## src/rtl/mac_pkg.sv

```systemverilog
// Shared MAC definitions: transmit-arbiter state encoding and frame-size defaults.
package mac_pkg;

  typedef enum logic [1:0] {
    ST_IDLE  = 2'd0,
    ST_PKT   = 2'd1,
    ST_DRAIN = 2'd2
  } tx_arb_state_e;

  localparam int MAC_MAX_LEN    = 1518;
  localparam int MAC_BYTE_CNT_W = 11;

endpackage

```

## src/rtl/sat_counter.sv

```systemverilog
// Statistics counter that adds 0, 1 or 2 per cycle and sticks at all-ones.
module sat_counter #(
  parameter int W = 8
) (
  input  logic         tx_clk,
  input  logic         rstn,
  input  logic [1:0]   inc,
  output logic [W-1:0] cnt
);

  // Two guard bits so that adding 2 to all-ones is always visible as overflow.
  logic [W+1:0] sum;

  always_comb begin
    sum = {2'b00, cnt} + {{W{1'b0}}, inc};
  end

  // NOTE: sequential state uses non-blocking (<=) so every flop samples pre-edge values.
  always_ff @(posedge tx_clk) begin
    if (!rstn)                     cnt <= '0;
    else if (sum[W+1:W] != 2'b00)  cnt <= '1;
    else                           cnt <= sum[W-1:0];
  end

endmodule

```

## src/rtl/mac_tx_arbiter.sv

```systemverilog
// Two-requester round-robin packet arbiter feeding the MAC transmit write port,
// with MAX_LEN truncation, orphan-beat discard and saturating statistics.
module mac_tx_arbiter
  import mac_pkg::*;
#(
  parameter int MAX_LEN = MAC_MAX_LEN,
  parameter int CNT_W   = 8
) (
  input  logic             tx_clk,
  input  logic             rstn,
  input  logic             en,
  input  logic [7:0]       s0_data,
  input  logic             s0_sop,
  input  logic             s0_eop,
  input  logic             s0_err,
  input  logic             s0_valid,
  output logic             s0_ready,
  input  logic [7:0]       s1_data,
  input  logic             s1_sop,
  input  logic             s1_eop,
  input  logic             s1_err,
  input  logic             s1_valid,
  output logic             s1_ready,
  output logic [7:0]       tx_data,
  output logic             tx_sop,
  output logic             tx_eop,
  output logic             tx_err,
  output logic             tx_wren,
  input  logic             tx_rdy,
  output logic             busy,
  output logic             grant,
  output logic [CNT_W-1:0] trunc_cnt,
  output logic [CNT_W-1:0] orphan_cnt
);

  localparam logic [MAC_BYTE_CNT_W-1:0] LAST_IDX = MAC_BYTE_CNT_W'(MAX_LEN - 1);

  tx_arb_state_e             state, state_next;
  logic                      rr_pref;
  logic [MAC_BYTE_CNT_W-1:0] byte_cnt;

  logic [7:0] sel_data;
  logic       sel_sop, sel_eop, sel_err, sel_valid;
  logic       cand0, cand1, win, grant_now, acc, trunc;
  logic [1:0] orphan_inc, trunc_inc;

  // NOTE: every always_comb output gets a default first, so no path can infer a latch.
  always_comb begin
    sel_data   = grant ? s1_data  : s0_data;
    sel_sop    = grant ? s1_sop   : s0_sop;
    sel_eop    = grant ? s1_eop   : s0_eop;
    sel_err    = grant ? s1_err   : s0_err;
    sel_valid  = grant ? s1_valid : s0_valid;
    cand0      = s0_valid & s0_sop;
    cand1      = s1_valid & s1_sop;
    state_next = state;
    s0_ready   = 1'b0;
    s1_ready   = 1'b0;
    win        = (cand0 & cand1) ? rr_pref : cand1;
    grant_now  = 1'b0;
    acc        = 1'b0;
    trunc      = 1'b0;
    orphan_inc = 2'd0;

    case (state)
      ST_IDLE: begin
        // Only non-sop beats are taken here; they are discarded and counted.
        s0_ready = s0_valid & ~s0_sop;
        s1_ready = s1_valid & ~s1_sop;
        if (en & (cand0 | cand1)) begin
          grant_now  = 1'b1;
          state_next = ST_PKT;
        end
      end
      ST_PKT: begin
        s0_ready = ~grant & tx_rdy;
        s1_ready =  grant & tx_rdy;
        acc      = sel_valid & tx_rdy;
        trunc    = acc & ~sel_eop & (byte_cnt == LAST_IDX);
        if (acc & sel_eop) state_next = ST_IDLE;
        else if (trunc)    state_next = ST_DRAIN;
      end
      ST_DRAIN: begin
        s0_ready = ~grant;
        s1_ready =  grant;
        if (sel_valid & sel_eop) state_next = ST_IDLE;
      end
      default: state_next = ST_IDLE;
    endcase

    // Nothing is accepted while reset is held, so the MAC sees a clean flush.
    if (!rstn) begin
      s0_ready = 1'b0;
      s1_ready = 1'b0;
    end
    if (state == ST_IDLE) orphan_inc = {1'b0, s0_ready} + {1'b0, s1_ready};
  end

  assign trunc_inc = {1'b0, trunc};
  assign busy      = (state != ST_IDLE);

  always_ff @(posedge tx_clk) begin
    if (!rstn) state <= ST_IDLE;
    else       state <= state_next;
  end

  always_ff @(posedge tx_clk) begin
    if (!rstn) begin
      grant    <= 1'b0;
      rr_pref  <= 1'b0;
      byte_cnt <= '0;
      tx_wren  <= 1'b0;
      tx_data  <= 8'h00;
      tx_sop   <= 1'b0;
      tx_eop   <= 1'b0;
      tx_err   <= 1'b0;
    end else begin
      tx_wren <= acc;
      if (acc) begin
        tx_data  <= sel_data;
        tx_sop   <= sel_sop;
        tx_eop   <= sel_eop | trunc;
        tx_err   <= sel_err | trunc;
        byte_cnt <= byte_cnt + 1'b1;
      end
      if (grant_now) begin
        grant    <= win;
        rr_pref  <= ~win;
        byte_cnt <= '0;
      end
    end
  end

  sat_counter #(.W(CNT_W)) u_trunc_cnt (
    .tx_clk (tx_clk),
    .rstn   (rstn),
    .inc    (trunc_inc),
    .cnt    (trunc_cnt)
  );

  sat_counter #(.W(CNT_W)) u_orphan_cnt (
    .tx_clk (tx_clk),
    .rstn   (rstn),
    .inc    (orphan_inc),
    .cnt    (orphan_cnt)
  );

endmodule

```

## config.mk

```make
export PLATFORM = asap7
export DESIGN_NAME = mac_tx_arbiter
export DESIGN_NICKNAME = d
export VERILOG_FILES = /design/src/rtl/mac_pkg.sv /design/src/rtl/sat_counter.sv /design/src/rtl/mac_tx_arbiter.sv
export SDC_FILE = /design/constraint.sdc
export NUM_CORES = 1
export LEC_CHECK = 0
export BUFFER_PORTS_ARGS = -buffer_cell BUFx2_ASAP7_75t_R
export CELL_PAD_IN_SITES_DETAIL_PLACEMENT = 0
export CELL_PAD_IN_SITES_GLOBAL_PLACEMENT = 2
export CORE_UTILIZATION = 37
export CORNER = TC
export DETAILED_ROUTE_END_ITERATION = 12
export PLACE_DENSITY = 0.88
export REMOVE_ABC_BUFFERS = 1
export SLEW_MARGIN = 30
export SYNTH_ARGS = -nofsm -noshare
export SYNTH_HDL_FRONTEND = slang
export SYNTH_SLANG_ARGS = --single-unit
```

## constraint.sdc

```tcl
# times in ps, capacitances in fF
create_clock -name tx_clk -period 550 [get_ports tx_clk]
set_input_delay 110 -clock tx_clk [delete_from_list [all_inputs] [get_ports tx_clk]]
set_output_delay 110 -clock tx_clk [all_outputs]
set_load 2 [all_outputs]
```

## asap7_excerpts/config.mk

```make
# Some lines of asap7/config.mk
# The design's config.mk overrides what is set with ?=.
export DONT_USE_CELLS          = *x1p*_ASAP7* *xp*_ASAP7*
export DONT_USE_CELLS          += SDF* ICG*
export MIN_ROUTING_LAYER       ?= M2
export MIN_CLK_ROUTING_LAYER   ?= M4
export MAX_ROUTING_LAYER       ?= M7
```

## asap7_excerpts/tech.lef

```lef
# Some lines of asap7/lef/asap7_tech_1x_201209.lef
LAYER M2
  TYPE ROUTING ;
  DIRECTION HORIZONTAL ;
  WIDTH 0.018 ;
  PITCH 0.045 0.036 ;
END M2
LAYER M3
  TYPE ROUTING ;
  DIRECTION VERTICAL ;
  PITCH 0.036 ;
  WIDTH 0.018 ;
END M3
LAYER M4
  TYPE ROUTING ;
  DIRECTION HORIZONTAL ;
  PITCH 0.048 ;
  WIDTH 0.024 ;
END M4
LAYER M5
  TYPE ROUTING ;
  DIRECTION VERTICAL ;
  PITCH 0.048 ;
  WIDTH 0.024 ;
END M5
LAYER M6
  TYPE ROUTING ;
  DIRECTION HORIZONTAL ;
  PITCH 0.064 ;
  WIDTH 0.032 ;
END M6
LAYER M7
  TYPE ROUTING ;
  DIRECTION VERTICAL ;
  PITCH 0.064 ;
  WIDTH 0.032 ;
  TYPE ROUTING ;
  DIRECTION VERTICAL ;
END M7
# Some lines of asap7/lef/asap7sc7p5t_28_R_1x_220121a.lef
SITE asap7sc7p5t
  CLASS CORE ;
  SIZE 0.054 BY 0.270 ;
END asap7sc7p5t
```

## asap7_excerpts/setRC.tcl

```tcl
# Some lines of asap7/setRC.tcl
# kohm/um and fF/um, for estimates until the routed wires are extracted.
set_layer_rc -layer M2 -resistance 4.62311E-02 -capacitance 1.84542E-01
set_layer_rc -layer M3 -resistance 3.63251E-02 -capacitance 1.53955E-01
set_layer_rc -layer M4 -resistance 2.03083E-02 -capacitance 1.89434E-01
set_layer_rc -layer M5 -resistance 1.93005E-02 -capacitance 1.71593E-01
set_layer_rc -layer M6 -resistance 1.18619E-02 -capacitance 1.76146E-01
set_layer_rc -layer M7 -resistance 1.25311E-02 -capacitance 1.47030E-01
set_wire_rc -signal -resistance 3.23151E-02 -capacitance 1.73323E-01
set_wire_rc -clock -resistance 5.13971E-02 -capacitance 1.44549E-01
```

## asap7_excerpts/cells.lib

```liberty
/* An excerpt, not the whole library; the values are those that the flow read. Cells: for some kinds
   of gate, the type with the most total area after synthesis (run 1). It also covers part of the
   worst setup path after synthesis (run 1). Some of that path's arcs have their delay table, with
   only the index points near the path's slews and loads. Where several tables fit an arc's edges,
   the slowest sets its delay; tables that set no delay on this path are left out. All files have
   the units and conditions of the first. Other cells, attributes and tables are omitted. */
/* asap7/lib/NLDM/asap7sc7p5t_INVBUF_RVT_TT_nldm_220122.lib.gz */
library (asap7sc7p5t_INVBUF_RVT_TT_nldm_211120) {
  delay_model : table_lookup;
  capacitive_load_unit (1,ff);
  leakage_power_unit : "1pW";
  time_unit : "1ps";
  voltage_unit : "1V";
  nom_temperature : 25;
  nom_voltage : 0.7;
  operating_conditions (PVT_0P7V_25C) {
    process : 1;
    temperature : 25;
    voltage : 0.7;
  }
  lu_table_template (delay_template_7x7_x1) {
    variable_1 : input_net_transition;
    variable_2 : total_output_net_capacitance;
  }
  cell (BUFx3_ASAP7_75t_R) {
    area : 0.08748;
    pin (Y) {
      direction : output;
      function : "A";
      timing () {
        related_pin : "A";
        timing_sense : positive_unate;
        timing_type : combinational;
        cell_fall (delay_template_7x7_x1) {
          index_1 ("10, 20");
          index_2 ("1.44, 2.88, 5.76");
          values ( \
            "18.3329, 20.5664, 24.3236", \
            "22.0225, 24.2364, 27.9728" \
          );
        }
      }
    }
    pin (A) {
      direction : input;
      capacitance : 0.62959;
    }
  }
  cell (INVx1_ASAP7_75t_R) {
    area : 0.04374;
    leakage_power () {
      value : 51.1588;
    }
    pin (Y) {
      direction : output;
      function : "!A";
    }
    pin (A) {
      direction : input;
      capacitance : 0.619928;
    }
  }
}
/* asap7/lib/NLDM/asap7sc7p5t_OA_RVT_TT_nldm_211120.lib.gz */
library (asap7sc7p5t_OA_RVT_TT_nldm_211120) {
  lu_table_template (delay_template_7x7_x1) {
    variable_1 : input_net_transition;
    variable_2 : total_output_net_capacitance;
  }
  cell (OAI21x1_ASAP7_75t_R) {
    area : 0.11664;
    pin (Y) {
      direction : output;
      function : "(!A1 * !A2) + (!B)";
      timing () {
        related_pin : "B";
        timing_sense : negative_unate;
        timing_type : combinational;
        when : "(!A1 * A2)";
        cell_rise (delay_template_7x7_x1) {
          index_1 ("10, 20, 40");
          index_2 ("0.72, 1.44");
          values ( \
            "7.60253, 9.22537", \
            "10.0604, 12.2765", \
            "13.3827, 16.5399" \
          );
        }
      }
    }
    pin (A1) {
      direction : input;
      capacitance : 1.1124;
    }
    pin (A2) {
      direction : input;
      capacitance : 0.952497;
    }
    pin (B) {
      direction : input;
      capacitance : 1.25069;
    }
  }
}
/* asap7/lib/NLDM/asap7sc7p5t_SEQ_RVT_TT_nldm_220123.lib */
library (asap7sc7p5t_SEQ_RVT_TT_nldm_220123) {
  lu_table_template (delay_template_7x7) {
    variable_1 : input_net_transition;
    variable_2 : total_output_net_capacitance;
  }
  cell (DFFHQNx1_ASAP7_75t_R) {
    area : 0.2916;
    leakage_power () {
      value : 229.737;
    }
    pin (QN) {
      direction : output;
      function : "IQN";
      timing () {
        related_pin : "CLK";
        timing_sense : non_unate;
        timing_type : rising_edge;
        cell_fall (delay_template_7x7) {
          index_1 ("5, 10");
          index_2 ("1.44, 2.88, 5.76");
          values ( \
            "50.6291, 58.9449, 71.3712", \
            "52.3665, 60.6831, 73.1098" \
          );
        }
      }
    }
    pin (CLK) {
      direction : input;
      capacitance : 0.474736;
    }
    pin (D) {
      direction : input;
      capacitance : 0.558822;
    }
    ff (IQN,IQNN) {
      clocked_on : "CLK";
      next_state : "!D";
    }
  }
}
/* asap7/lib/NLDM/asap7sc7p5t_SIMPLE_RVT_TT_nldm_211120.lib.gz */
library (asap7sc7p5t_SIMPLE_RVT_TT_nldm_211120) {
  lu_table_template (delay_template_7x7_x1) {
    variable_1 : input_net_transition;
    variable_2 : total_output_net_capacitance;
  }
  cell (AND2x2_ASAP7_75t_R) {
    area : 0.08748;
    leakage_power () {
      value : 149.786;
    }
    pin (Y) {
      direction : output;
      function : "(A * B)";
    }
    pin (A) {
      direction : input;
      capacitance : 0.483326;
    }
    pin (B) {
      direction : input;
      capacitance : 0.526322;
    }
  }
  cell (OR3x1_ASAP7_75t_R) {
    area : 0.08748;
    pin (Y) {
      direction : output;
      function : "(A) + (B) + (C)";
      timing () {
        related_pin : "C";
        timing_sense : positive_unate;
        timing_type : combinational;
        cell_fall (delay_template_7x7_x1) {
          index_1 ("20, 40");
          index_2 ("0.72, 1.44, 2.88");
          values ( \
            "31.1625, 34.7543, 40.6799", \
            "34.8504, 38.4776, 44.4442" \
          );
        }
      }
    }
    pin (A) {
      direction : input;
      capacitance : 0.591509;
    }
    pin (B) {
      direction : input;
      capacitance : 0.553062;
    }
    pin (C) {
      direction : input;
      capacitance : 0.553348;
    }
  }
  cell (OR4x1_ASAP7_75t_R) {
    area : 0.10206;
    pin (Y) {
      direction : output;
      function : "(A) + (B) + (C) + (D)";
      timing () {
        related_pin : "A";
        timing_sense : positive_unate;
        timing_type : combinational;
        cell_fall (delay_template_7x7_x1) {
          index_1 ("20, 40, 80");
          index_2 ("1.44, 2.88");
          values ( \
            "38.9533, 45.5377", \
            "44.657, 51.1899", \
            "53.5045, 60.4767" \
          );
        }
      }
    }
    pin (A) {
      direction : input;
      capacitance : 0.596175;
    }
    pin (B) {
      direction : input;
      capacitance : 0.551855;
    }
    pin (C) {
      direction : input;
      capacitance : 0.547777;
    }
    pin (D) {
      direction : input;
      capacitance : 0.567232;
    }
  }
  cell (OR5x1_ASAP7_75t_R) {
    area : 0.11664;
    pin (Y) {
      direction : output;
      function : "(A) + (B) + (C) + (D) + (E)";
      timing () {
        related_pin : "D";
        timing_sense : positive_unate;
        timing_type : combinational;
        cell_fall (delay_template_7x7_x1) {
          index_1 ("10, 20");
          index_2 ("0.72, 1.44");
          values ( \
            "45.8259, 50.3696", \
            "47.8468, 52.3726" \
          );
        }
      }
    }
    pin (A) {
      direction : input;
      capacitance : 0.516661;
    }
    pin (B) {
      direction : input;
      capacitance : 0.469667;
    }
    pin (C) {
      direction : input;
      capacitance : 0.468006;
    }
    pin (D) {
      direction : input;
      capacitance : 0.468636;
    }
    pin (E) {
      direction : input;
      capacitance : 0.505944;
    }
  }
}
```

Word-level counts from Yosys, hierarchy flattened
Cells that the tools add are included.
{ "word_totals": {"out_inout_bits": 32, "reg_bits": 43} }
{ "op_classes": {"mux": 22, "eq_ne": 6, "addsub": 4, "reduce_logical": 6, "bitwise_logic": 22} }
{ "op_table": {"columns": ["operator", "count"], "rows": [
  ["2-to-1 mux 8 bit", 3],
  ["AND 1 bit", 13],
  ["adder 11 x 1 -> 11 bit (second input constant)", 1],
  ["== test 11 bit (second input constant)", 1],
  ["2-to-1 mux 1 bit", 11],
  ["2-to-1 mux 2 bit", 5],
  ["adder 8 x 1 -> 9 bit", 1],
  ["adder 8 x 2 -> 9 bit", 1],
  ["NOT 1 bit", 6],
  ["case mux 1 bit (3 select lines)", 2],
  ["case mux 2 bit (3 select lines)", 1],
  ["nonzero test 2 bit", 3],
  ["inequality test 2 bit (second input constant)", 2],
  ["inequality test 3 bit (second input constant)", 1],
  ["bitwise OR 1 bit", 3],
  ["AND reduction 3 bit", 1],
  ["adder 1 x 1 -> 2 bit", 1],
  ["== test 2 x 1 -> 1 bit (second input constant)", 1],
  ["== test 2 bit (second input constant)", 1],
  ["zero test 2 bit", 1],
  ["OR reduction 2 bit", 1]
]} }

Logic depth before layout (Yosys ltp)
Gate-level depths: netlist (run 1).
{ "depth": {"depth_word": 9, "mapped_depth": 7} }

Cells and area by module
From an unflattened synthesis (run 1), not the netlist that was laid out.
{ "hier_totals": {"hier_cells": 277, "area_unflattened_um2": 34.015} }
{ "by_module_without_submodules": {"columns": ["module", "area_each_um2", "cells_per_inst", "instances", "seq_area_each_um2"], "rows": [
  ["mac_tx_arbiter", 22.876, 189, 1, 7.873],
  ["sat_counter", 5.570, 44, 2, 2.333]
]} }

Least setup slack after synthesis (run 1)
No wires, ideal clock.
{ "synth_timing": {"path_type": "flip-flop to flip-flop", "from": "reg byte_cnt[2]", "to": "reg u_trunc_cnt.cnt[7]", "setup_slack_ps": 197.1, "stages_incl_launch_ff": 8, "n_path_buf": 1, "required_ps": 528.5, "arrival_time_ps": 331.4, "cell_sequence": "DFFHQNx1 OR4x1 OR5x1 OR5x1 BUFx3 OR5x1 OR3x1 OAI21x1"} }
{ "synth_between": {"elab_chain_cells": 6} }
{ "synth_lines": {"columns": ["item", "line_no", "rtl"], "rows": [
  ["start, declared", "mac_tx_arbiter.sv:40", "logic [MAC_BYTE_CNT_W-1:0] byte_cnt;"],
  ["start signal, assigned", "mac_tx_arbiter.sv:124", "byte_cnt <= byte_cnt + 1'b1;"],
  ["== test 11 bit *", "mac_tx_arbiter.sv:79", "trunc = acc & ~sel_eop & (byte_cnt == LAST_IDX);"],
  ["AND 1 bit *", "mac_tx_arbiter.sv:79", null],
  ["2-to-1 mux 1 bit *", "mac_tx_arbiter.sv:65", "case (state)"],
  ["adder 8 x 1 -> 9 bit *", "sat_counter.sv:15", "sum = {2'b00, cnt} + {{W{1'b0}}, inc};"],
  ["nonzero test 2 bit", "sat_counter.sv:21", "else if (sum[W+1:W] != 2'b00) cnt <= '1;"],
  ["2-to-1 mux 8 bit *", "sat_counter.sv:21", null],
  ["end signal, assigned", "sat_counter.sv:22", "else cnt <= sum[W-1:0];"],
  ["end, declared", "sat_counter.sv:8", "output logic [W-1:0] cnt"]
]} }
Mark *: on every way between the ends. The rest lies on a longest branch, timed or not.
A chain may end at the register's enable or synchronous reset.

Worst setup path in the final report (run 1)
{ "layout_timing": {"from": "reg grant", "to": "out s1_ready"} }
{ "layout_between": {"elab_chain_cells": 3} }
{ "layout_lines": {"columns": ["item", "line_no", "rtl"], "rows": [
  ["start, declared", "mac_tx_arbiter.sv:31", "output logic grant,"],
  ["start signal, assigned", "mac_tx_arbiter.sv:127", "grant <= win;"],
  ["AND 1 bit", "mac_tx_arbiter.sv:77", "s1_ready = grant & tx_rdy;"],
  ["case mux 1 bit (3 select lines) *", "mac_tx_arbiter.sv:65", null],
  ["2-to-1 mux 1 bit *", "mac_tx_arbiter.sv:92", "if (!rstn) begin"],
  ["end, declared", "mac_tx_arbiter.sv:23", "output logic s1_ready,"]
]} }
Marked as above.

Cells and area after synthesis (run 1), for the excerpt's cell types
{ "synth_cell_usage": {"columns": ["cell_type", "count", "total_area_um2"], "rows": [
  ["DFFHQNx1", 43, 12.539],
  ["INVx1", 45, 1.968],
  ["AND2x2", 21, 1.837],
  ["OAI21x1", 14, 1.633],
  ["OR3x1", 12, 1.050],
  ["OR5x1", 8, 0.933],
  ["OR4x1", 7, 0.714],
  ["BUFx3", 1, 0.087],
  ["other types (19)", 136, 13.545],
  ["total", 287, 34.307]
]} }

Cell delays on the worst setup path before layout (run 1)
No wires, ideal clock.
{ "synth_launch": {"path_type": "flip-flop to flip-flop", "launch_clk_at_ps": 0.0} }
{ "synth_path_arcs": {"columns": ["cell_type", "arc", "edge_in_out", "in_slew_ps", "fanout", "load_fF", "arc_delay_ps"], "rows": [
  ["DFFHQNx1", "CLK -> QN", "rise -> fall", 0.0, 5, 3.72, 60.8],
  ["OR4x1", "A -> Y", "fall -> fall", 40.2, 5, 2.62, 50.1],
  ["OR5x1", "E -> Y", "fall -> fall", 27.3, 1, 0.47, 48.0],
  ["OR5x1", "D -> Y", "fall -> fall", 14.3, 1, 0.63, 46.1],
  ["BUFx3", "A -> Y", "fall -> fall", 15.5, 6, 4.35, 24.5],
  ["OR5x1", "B -> Y", "fall -> fall", 14.5, 3, 3.47, 56.5],
  ["OR3x1", "C -> Y", "fall -> fall", 35.4, 1, 1.25, 36.7],
  ["OAI21x1", "B -> Y", "fall -> rise", 16.2, 1, 0.56, 8.7]
]} }
{ "synth_capture": {"arrival_time_ps": 331.4, "required_ps": 528.5, "setup_slack_ps": 197.1} }

==> out/results.txt, run 1 <==
Initial cell density of the core - 0.380
Nets@finish - 371
FP Rows - 35
Crit path launch - grant
Routed M2 length - 275 microns
Worst-path maximum fanout - 16
Complex-gate fraction of the synthesized area - 0.196
First-pass GRT wire length - 1050 microns
Worst setup EP type - output pin
Post-synthesis adder-cell area fraction - 0.00595
Gr usage total - 0.0582
Levels on crit path - 5
DP Wirelength - 496 microns
Clk_skew - 5.81 ps
Max Used Layer - M5
Die Y - 11.6 microns
M4 wire length - 47 microns
Critical path class - flip-flop to output pin
Worst path required time - 440 ps
Total CTS buffers - 5
Area contributors post-synth - DFFHQNx1 (37%), INVx1 (5.7%), AND2x2 (5.4%), AND3x1 (5.4%), NAND2x1 (5.4%)
Post-synthesis simple-gate area fraction - 0.300
1st-iter DRT viols - 39
Outcome - finished, final reports clean
Power consumption - 0.172 mW
Post-synth top area share - 0.365
Final WL - 647 microns
Post-Syn Area - 34.3 sq um
Clock slew at reported path FFs - 42 ps
Largest net degree at the start of global routing - 35
PortBufs - 59
CP Launch Type - flip-flop
Vias per inst - 6.15
Number of I/O pins - 60
Post-Layout Inst Area - 40.6 sq um
Synth area leader - DFFHQNx1
WP buf/inv - 2
Yosys reg bits - 43
Max frequency - 2280 MHz
Final Hold Vio Count - 0
Vias - 2,541
Xor/xnor share of the synthesized area - 0.0467
Reg-to-reg endpoint - u_trunc_cnt.cnt[7]
Sink Count - 43
Max stage delay on crit path - 97 ps
Core ar. - 90.3 sq um
Synth Instances - 287
Fin crit share - 0.798
Register area share after synthesis - 0.365
Final setup viols - 0
Routed wire length per instance - 1.57 microns
Total die area - 135 sq um
Crit path max-delay family - buffers and inverters
M3 WL - 295 microns
Worst reg2reg startpoint - grant
Detail Route Antenna Nets - 0
Largest family of logic cells by synthesized area - simple AND/OR/NAND/NOR gates
Vias in the first global route - 2,373
Worst vdd ir - 1210 uV
Power density cells - 4220 mW/mm^2
Postcts setup bufs - 0
Gpl congestion - 0.519
Synth Flop Type - DFFHQNx1
Final core utilization - 0.450
Count leader, synth - INVx1
Critical path's slowest cell - DFFHQNx1
Residual DRC - 0
Synth Area per Inst - 0.120 sq um
Unique masters post-synth - 27
Count of final max-slew check failures - 0
DRT Pass-1 Iters - 3
Layout cell share with drive strength beyond 1 - 0.402
Antenna Cells - 0
Ys Warns - 1
Grt ovf - 0
CTS tree - built
CTS Buffer Depth - 2
Reg2reg setup slack - 125 ps
Worst setup path endpoint - s1_ready
Tightest Pin Transition - 116 ps
Dpl cell area - 39.9 sq um
Worst path cell trace - INVx1 -> AND3x1 -> AOI211x1 -> NOR2x1 -> BUFx2
H-tree Lvls - 2
Hold buffer count at CTS - 0
Relative slew slack - 0.637
# fillers - 539
# resized after CTS - 0
R2r worst-path depth - 6
Chip width - 11.6 microns
Clk Tree Root Cell - BUFx2
Area Overhead vs Synth - 18.4%
Clock Latency Late Sink - 56 ps
Commonest cells in the netlist - INVx1 (45), DFFHQNx1 (43), AND2x2 (21), AND3x1 (21), NAND2x1 (21)
Leakage - 37.6 nW
Critical Path AT - 329 ps
RSZ-0062 raised after global routing - no
Max-Cap Viols - 0
Fin crit period - 439 ps
Setup TNS - 0 ps
Async set-reset flop share out of synthesis - 0
Hold crit path type - flip-flop to flip-flop
state kept, by name (all words and copies together) (netlist names), 2 cells and up:
signal	count
u_orphan_cnt.cnt	8
u_trunc_cnt.cnt	8
tx_data	8
byte_cnt	11
state	2
how the worst min path moves through the flow:
stage	start	end	slack, ps	depth (start not counted)
2_1_floorplan	u_trunc_cnt.cnt[7]	u_trunc_cnt.cnt[7]	54	1
3_3_place_gp	u_trunc_cnt.cnt[7]	u_trunc_cnt.cnt[7]	57	1
3_5_place_dp	u_trunc_cnt.cnt[7]	u_trunc_cnt.cnt[7]	56	1
4_1_cts	u_trunc_cnt.cnt[7]	u_trunc_cnt.cnt[7]	55	1
5_1_grt	u_trunc_cnt.cnt[7]	u_trunc_cnt.cnt[7]	58	1
6_report	u_trunc_cnt.cnt[7]	u_trunc_cnt.cnt[7]	54	1
cell families (layout without fill, tap and decap cells):
family / Yosys count / in the layout
adders and majority gates: 1 / 1
and+or+nand+nor: 112 / 112
buffers and inverters: 58 / 114
DFF: 43 / 43
AOI/OAI and AO/OA: 63 / 63
xor gates and xnor gates: 10 / 10
power by group:
group | switching (mW) | internal [mW]
clock network | 0.0312 | 0.0209
logic | 0.0116 | 0.0122
registers | 0.00155 | 0.0941
total | 0.0444 | 0.127
cell type report:
| class | instances | area [sq um] | share of cell area |
|---|---|---|---|
| clock buffer | 7 | 0.685 | 0.0169 |
| clock inverter | 1 | 0.0729 | 0.00179 |
| inverter | 45 | 1.97 | 0.0485 |
| multi-input combinational | 186 | 18.8 | 0.464 |
| sequential | 43 | 12.5 | 0.309 |
| tap | 70 | 2.04 | 0.0503 |
| timing repair buffer | 61 | 4.48 | 0.110 |
cell usage in the layout (no fill, tap or decap), types with 2 or more instances in the layout:
| cell | n |
|---|---|
| AO21x2 | 4 |
| OR3x1 | 12 |
| OA211x2 | 14 |
| OA21x2 | 11 |
| AOI21x1 | 2 |
| OR4x1 | 7 |
| BUFx3 | 2 |
| OR5x1 | 8 |
| XOR2x2 | 4 |
| NAND2x1 | 21 |
| INVx1 | 45 |
| AO21x1 | 16 |
| AND2x2 | 21 |
| XNOR2x2 | 6 |
| BUFx2 | 64 |
| NOR2x1 | 11 |
| DFFHQNx1 | 43 |
| OAI21x1 | 14 |
| OR2x2 | 7 |
| AND3x1 | 21 |
layer usage:
| layer | track usage | up-vias |
|---|---|---|
| M1 | - | 1064 |
| M7 | 0 | - |
| M6 | 0 | 0 |
| M3 | 0.109 | 125 |
| M5 | 0.0190 | 0 |
| M2 | 0.137 | 1315 |
| M4 | 0.0198 | 37 |
through the flow:
stage	setup WS (ps)	hold slack (ps)	instances
after CTS	104	54.5	413
after floorplan	161	54.0	274
after global routing	89.0	58.0	413
after global placement	134	56.6	405
final	111	54.5	413
after detailed placement	130	56.2	405
Note: power is estimated with default switching activity, not from simulation.
==> inputs of run 2 (changes only) <==
CORE_UTILIZATION = 31   (was 37)
PLACE_DENSITY = 0.79   (was 0.88)
clock period = 385 ps   (was 550 ps; I/O delays follow)
==> run 2 against run 1 <==
Against the previous run:
- design area up 1.4%
- non-clock buffer count up 5
- sequential power up 43%
- core utilization down 6.7 points
- power up 41%
- worst setup slack worse by 92 ps
- via count up 0.75%
- count of clock-buffer cells in the layout unchanged
- clock power up 36%
==> out/results.txt, run 2 (synthesis results as in run 1) <==
Post-Layout Inst Area - 41.2 sq um (+1.4%)
CP Launch Type - flip-flop
Relative slew slack - 0.729 (+0.0921)
Commonest non-fill, non-tap cell in the layout - BUFx2
Placed cells - 416 (+2.7%)
Clock Latency Late Sink - 56 ps (about the same)
Outcome - finished, final reports clean
Vias in the first global route - 2,422 (+2.1%)
Worst-path maximum fanout - 10 (-6)
Clk_skew - 6.30 ps (+0.486 ps)
Fin cells - 423 (+2.4%)
Max Used Layer - M5
Antenna Cells - 0 (unchanged)
DP Wirelength - 524 microns (+5.6%)
Vias per inst - 6.05 (-1.6%)
Largest net degree at the start of global routing - 27 (-23%)
Hold WS - 55.4 ps (+0.870 ps)
DRT Pass-1 Iters - 2 (-1)
Dpl cell area - 40.5 sq um (+1.5%)
Detail Route Antenna Nets - 0 (unchanged)
Most frequent cells in the layout - BUFx2 (64), INVx1 (44), DFFHQNx1 (43)
Crit path launch - grant
Count of final max-slew check failures - 0 (unchanged)
Worst setup margin - 19.2 ps (-91.9 ps)
Final core utilization - 0.383 (-0.0666)
Residual DRC - 0 (unchanged)
Final Hold Vio Count - 0 (unchanged)
Final setup viols - 0 (unchanged)
Hold buffer count at CTS - 0 (unchanged)
Vias - 2,560 (+0.75%)
CTS Buffer Depth - 2 (unchanged)
Hold path start - u_trunc_cnt.cnt[7]
Pre-CTS WS - 26.7 ps (-103 ps)
Clock slew at reported path FFs - 39 ps (-3 ps)
Power consumption - 0.242 mW (+41%)
Sink Count - 43 (unchanged)
Area Overhead vs Synth - 20.0%
Fin crit period - 366 ps
Setup TNS - 0 ps (unchanged)
Worst setup EP type - output pin
Power density cells - 5890 mW/mm^2 (+39%)
Die Y - 12.5 microns (+7.7%)
Max frequency - 2730 MHz
Nets@finish - 376 (+1.3%)
Gr usage total - 0.0538 (-0.00445)
Routed M2 length - 295 microns (+7.3%)
Initial cell density of the core - 0.319 (-0.0606)
Reg2reg setup slack - 27 ps (-98 ps)
PortBufs - 59 (unchanged)
RSZ-0062 raised after global routing - no
Gpl congestion - 0.521 (+0.35%)
1st-iter DRT viols - 97 (+150%)
Max-Cap Viols - 0 (unchanged)
Reg with most FFs - byte_cnt
Fin crit share - 0.950
Leakage - 38.5 nW (+2.6%)
Critical Path AT - 289 ps (-40 ps)
Worst vdd ir - 2190 uV (+82%)
Grt ovf - 0 (unchanged)
First-pass GRT wire length - 1090 microns (+3.9%)
Number of I/O pins - 60 (unchanged)
Max reg flops - 11 (unchanged)
Worst path required time - 308 ps (-132 ps)
Critical path class - flip-flop to output pin
FP Rows - 38 (+8.6%)
# fillers - 585 (+8.5%)
Worst reg2reg startpoint - byte_cnt[3]
Final WL - 686 microns (+6.0%)
Clk Tree Root Cell - BUFx2
Layout cell share with drive strength beyond 1 - 0.412 (+0.00977)
CTS tree - built
H-tree Lvls - 2 (unchanged)
M4 wire length - 60 microns (+28%)
Core ar. - 107 sq um (+19%)
Total CTS buffers - 5 (unchanged)
Hold crit path type - flip-flop to flip-flop
Total die area - 157 sq um (+16%)
Chip width - 12.5 microns (+7.7%)
Routed wire length per instance - 1.62 microns (+3.5%)
Tightest Pin Transition - 86.8 ps (-29.5 ps)
M3 WL - 298 microns (+1.0%)
==> run 2: metal layers <==
metal / vias to the layer above / global-route usage
M1: 1073 / -
M2: 1331 / 0.127
M3: 115 / 0.0995
M4: 41 / 0.0216
M5: 0 / 0.0164
M6: 0 / 0
M7: - / 0
==> run 2: worst paths after layout <==
kind                   endpoint  cells after the start
min          u_trunc_cnt.cnt[7]                      1
max                    s1_ready                      6
max reg2reg  u_trunc_cnt.cnt[7]                      6
min reg2reg  u_trunc_cnt.cnt[7]                      1
==> run 2: critical path, cell delays in order, from the launching register on <==
cell	delay [ps]
DFFHQNx1	85
INVx2	33
BUFx3	33
AND3x1	30
AOI211x1	13
NOR2x1	14
BUFx2	23
==> run 2: layout make-up <==
cell class | count | area (sq um) | area share
well taps | 76 | 2.22 | 0.0538
inverters | 45 | 1.98 | 0.0482
clock buffers | 7 | 0.685 | 0.0166
multi-input cells | 186 | 18.8 | 0.458
flip-flops and latches | 43 | 12.5 | 0.305
repair buffers | 66 | 4.91 | 0.119
==> run 2: repair_timing <==
item	CTS	global route
gates resized for setup	1	0
endpoints found under the hold margin	0	0
setup buffers	0	0
setup endpoints to repair	1	0
==> run 2: report_power, final <==
group          leakage [nW]  internal (mW)  switching, mW
logic                  28.3         0.0177         0.0170
clock network         0.784         0.0289         0.0423
registers              9.44          0.134        0.00213
==> inputs of run 3 (changes only) <==
==> constraint.sdc (replaced) <==
# times in ps, capacitances in fF
create_clock -name tx_clk -period 385 [get_ports tx_clk]
set_input_delay 57.75 -clock tx_clk [delete_from_list [all_inputs] [get_ports tx_clk]]
set_output_delay 57.75 -clock tx_clk [all_outputs]
set_load 2 [all_outputs]
==> run 3 against run 2 <==
Against the previous run:
- core utilization about the same
- clock skew is 0.54 ps lower
- critical path type unchanged
- design area about the same
- global-route usage is 0.12 points lower
- highest routed layer unchanged
- sequential power about the same
==> out/results.txt, run 3 (synthesis results as in run 1) <==
Fin crit period - 364 ps (-2.31 ps)
CTS tree - built
Worst setup margin - 21.5 ps (+2.31 ps)
Power consumption - 0.233 mW (-3.9%)
Worst vdd ir - 1790 uV (-18%)
Vias in the first global route - 2,498 (+3.1%)
Max stage delay on crit path - 83 ps (-2 ps)
Clk Tree Root Cell - BUFx2
PortBufs - 59 (unchanged)
Vias - 2,544 (-0.63%)
Clk pwr share - 0.265 (-0.028)
Fin crit share - 0.944 (-0.00601)
CP Launch Type - flip-flop
Max-Cap Viols - 0 (unchanged)
Relative slew slack - 0.736 (+0.00730)
Critical path's slowest cell - DFFHQNx1
Vias per inst - 5.99 (-1.1%)
Critical Path AT - 306 ps (+17 ps)
Initial cell density of the core - 0.319 (unchanged)
Residual DRC - 0 (unchanged)
# fillers - 585 (unchanged)
Worst path cell trace - INVx1 -> BUFx3 -> AND3x1 -> AOI211x1 -> NOR2x1 -> BUFx2
Number of I/O pins - 60 (unchanged)
Grt ovf - 0 (unchanged)
Hold crit path type - input port to flip-flop
Routed wire length per instance - 1.58 microns (-2.5%)
Max reg flops - 11 (unchanged)
Nets@finish - 377 (+0.27%)
RSZ-0062 raised after global routing - no
Clk_skew - 5.76 ps (-0.542 ps)
Clock Latency Late Sink - 55 ps (about the same)
Power density cells - 5660 mW/mm^2 (-3.8%)
Pre-CTS WS - 26.4 ps (-0.282 ps)
Net Sw Frac - 0.269 (+0.0161)
Final WL - 672 microns (-2.0%)
Layout cell share with drive strength beyond 1 - 0.413 (+0.000504)
Count of final max-slew check failures - 0 (unchanged)
Clock slew at reported path FFs - 41 ps (+2 ps)
DP Wirelength - 520 microns (-0.74%)
Area Overhead vs Synth - 19.9% (about the same)
Largest net degree at the start of global routing - 22 (-19%)
First-pass GRT wire length - 1080 microns (-0.64%)
Detail Route Antenna Nets - 0 (unchanged)
Reg with most FFs - byte_cnt
# resized after CTS - 0 (-1)
Placed cells - 417 (+0.24%)
Commonest non-fill, non-tap cell in the layout - BUFx2
Postcts setup bufs - 0 (unchanged)
Logic pwr share - 0.149 (+0.006)
Max frequency - 2750 MHz (+0.64%)
DRT Pass-1 Iters - 3 (+1)
Total die area - 157 sq um (unchanged)
Final setup viols - 0 (unchanged)
Gr usage total - 0.0526 (-0.00120)
Antenna Cells - 0 (unchanged)
Final Hold Vio Count - 0 (unchanged)
Gpl congestion - 0.521 (about the same)
1st-iter DRT viols - 105 (+8.2%)
Die Y - 12.5 microns (unchanged)
Hold buffer count at CTS - 0 (unchanged)
Leakage - 38.5 nW (-0.19%)
Seq pwr share - 0.586 (+0.023)
Tightest Pin Transition - 84.4 ps (-2.33 ps)
Worst path required time - 327 ps (+19 ps)
CTS Buffer Depth - 2 (unchanged)
H-tree Lvls - 2 (unchanged)
Worst-path maximum fanout - 9 (-1)
Core ar. - 107 sq um (unchanged)
Outcome - finished, final reports clean
Internal power - 0.170 mW (-6.0%)
Net Sw Power - 0.0627 mW (+2.2%)
Worst setup EP type - output pin
Total CTS buffers - 5 (unchanged)
Fin cells - 425 (+0.47%)
Sink Count - 43 (unchanged)
FP Rows - 38 (unchanged)
Most frequent cells in the layout - BUFx2 (65), INVx1 (45), DFFHQNx1 (43)
Chip width - 12.5 microns (unchanged)
Critical path class - flip-flop to output pin
run 3: changes by cell type in the layout (fill, tap and decap cells not counted):
| cell | change |
|---|---|
| BUFx10 | -1 |
| BUFx2 | +1 |
| BUFx3 | +1 |
| BUFx4f | -1 |
| INVx1 | +1 |
| INVx2 | -1 |
| INVx3 | +2 |
run 3: layer usage:
metal | vias up | wire (microns) | share of wire | global-route usage
M1 | 1076 | - | - | -
M2 | 1332 | 297 | 0.44 | 0.128
M3 | 103 | 296 | 0.44 | 0.0973
M4 | 33 | 52 | 0.077 | 0.0201
M5 | 0 | 25 | 0.037 | 0.0132
M6 | 0 | 0 | 0 | 0
M7 | - | 0 | 0 | 0
run 3: path summary, 6_finish.rpt:
check                     start  slack, ps  depth (start not counted)                  to
min reg2reg  u_trunc_cnt.cnt[7]         56                          1  u_trunc_cnt.cnt[7]
max                       grant         21                          6            s1_ready
min                        rstn         41                          2            state[0]
max reg2reg               grant         28                          6        byte_cnt[10]
run 3: cell type report:
class | instances | area [sq um] | area share
Tap cell | 76 | 2.22 | 0.0539
Multi-Input combinational cell | 186 | 18.8 | 0.458
Inverter | 45 | 1.97 | 0.0478
Clock inverter | 2 | 0.146 | 0.00354
Timing Repair Buffer | 67 | 5.00 | 0.122
Clock buffer | 6 | 0.437 | 0.0106
Sequential cell | 43 | 12.5 | 0.305
run 3: critical path: cells and delay by family, from the launching register on:
family	cells	cell delay, ps
flops	1	83
buf+inv	3	109
compound gates	1	13
simple gates	2	45
run 3: power groups by stage:
stage               combinational, mW  clock (mW)  sequential, mW
floorplan                      0.0222           0           0.143
detailed placement             0.0349           0           0.143
CTS                            0.0351      0.0633           0.137
global route                   0.0368      0.0670           0.137
finish                         0.0347      0.0617           0.136
global placement               0.0350           0           0.143
run 3: metrics by stage:
stage,TNS (ps),cell area [sq um],util,hold WS (ps)
finish,0,41.1,0.383,41.3
detailed placement,0,40.6,0.377,57.8
global placement,0,40.6,0.377,57.0
CTS,0,41.1,0.383,40.3
floorplan,-6.53,33.3,-,54.0
global route,0,41.1,0.383,39.6
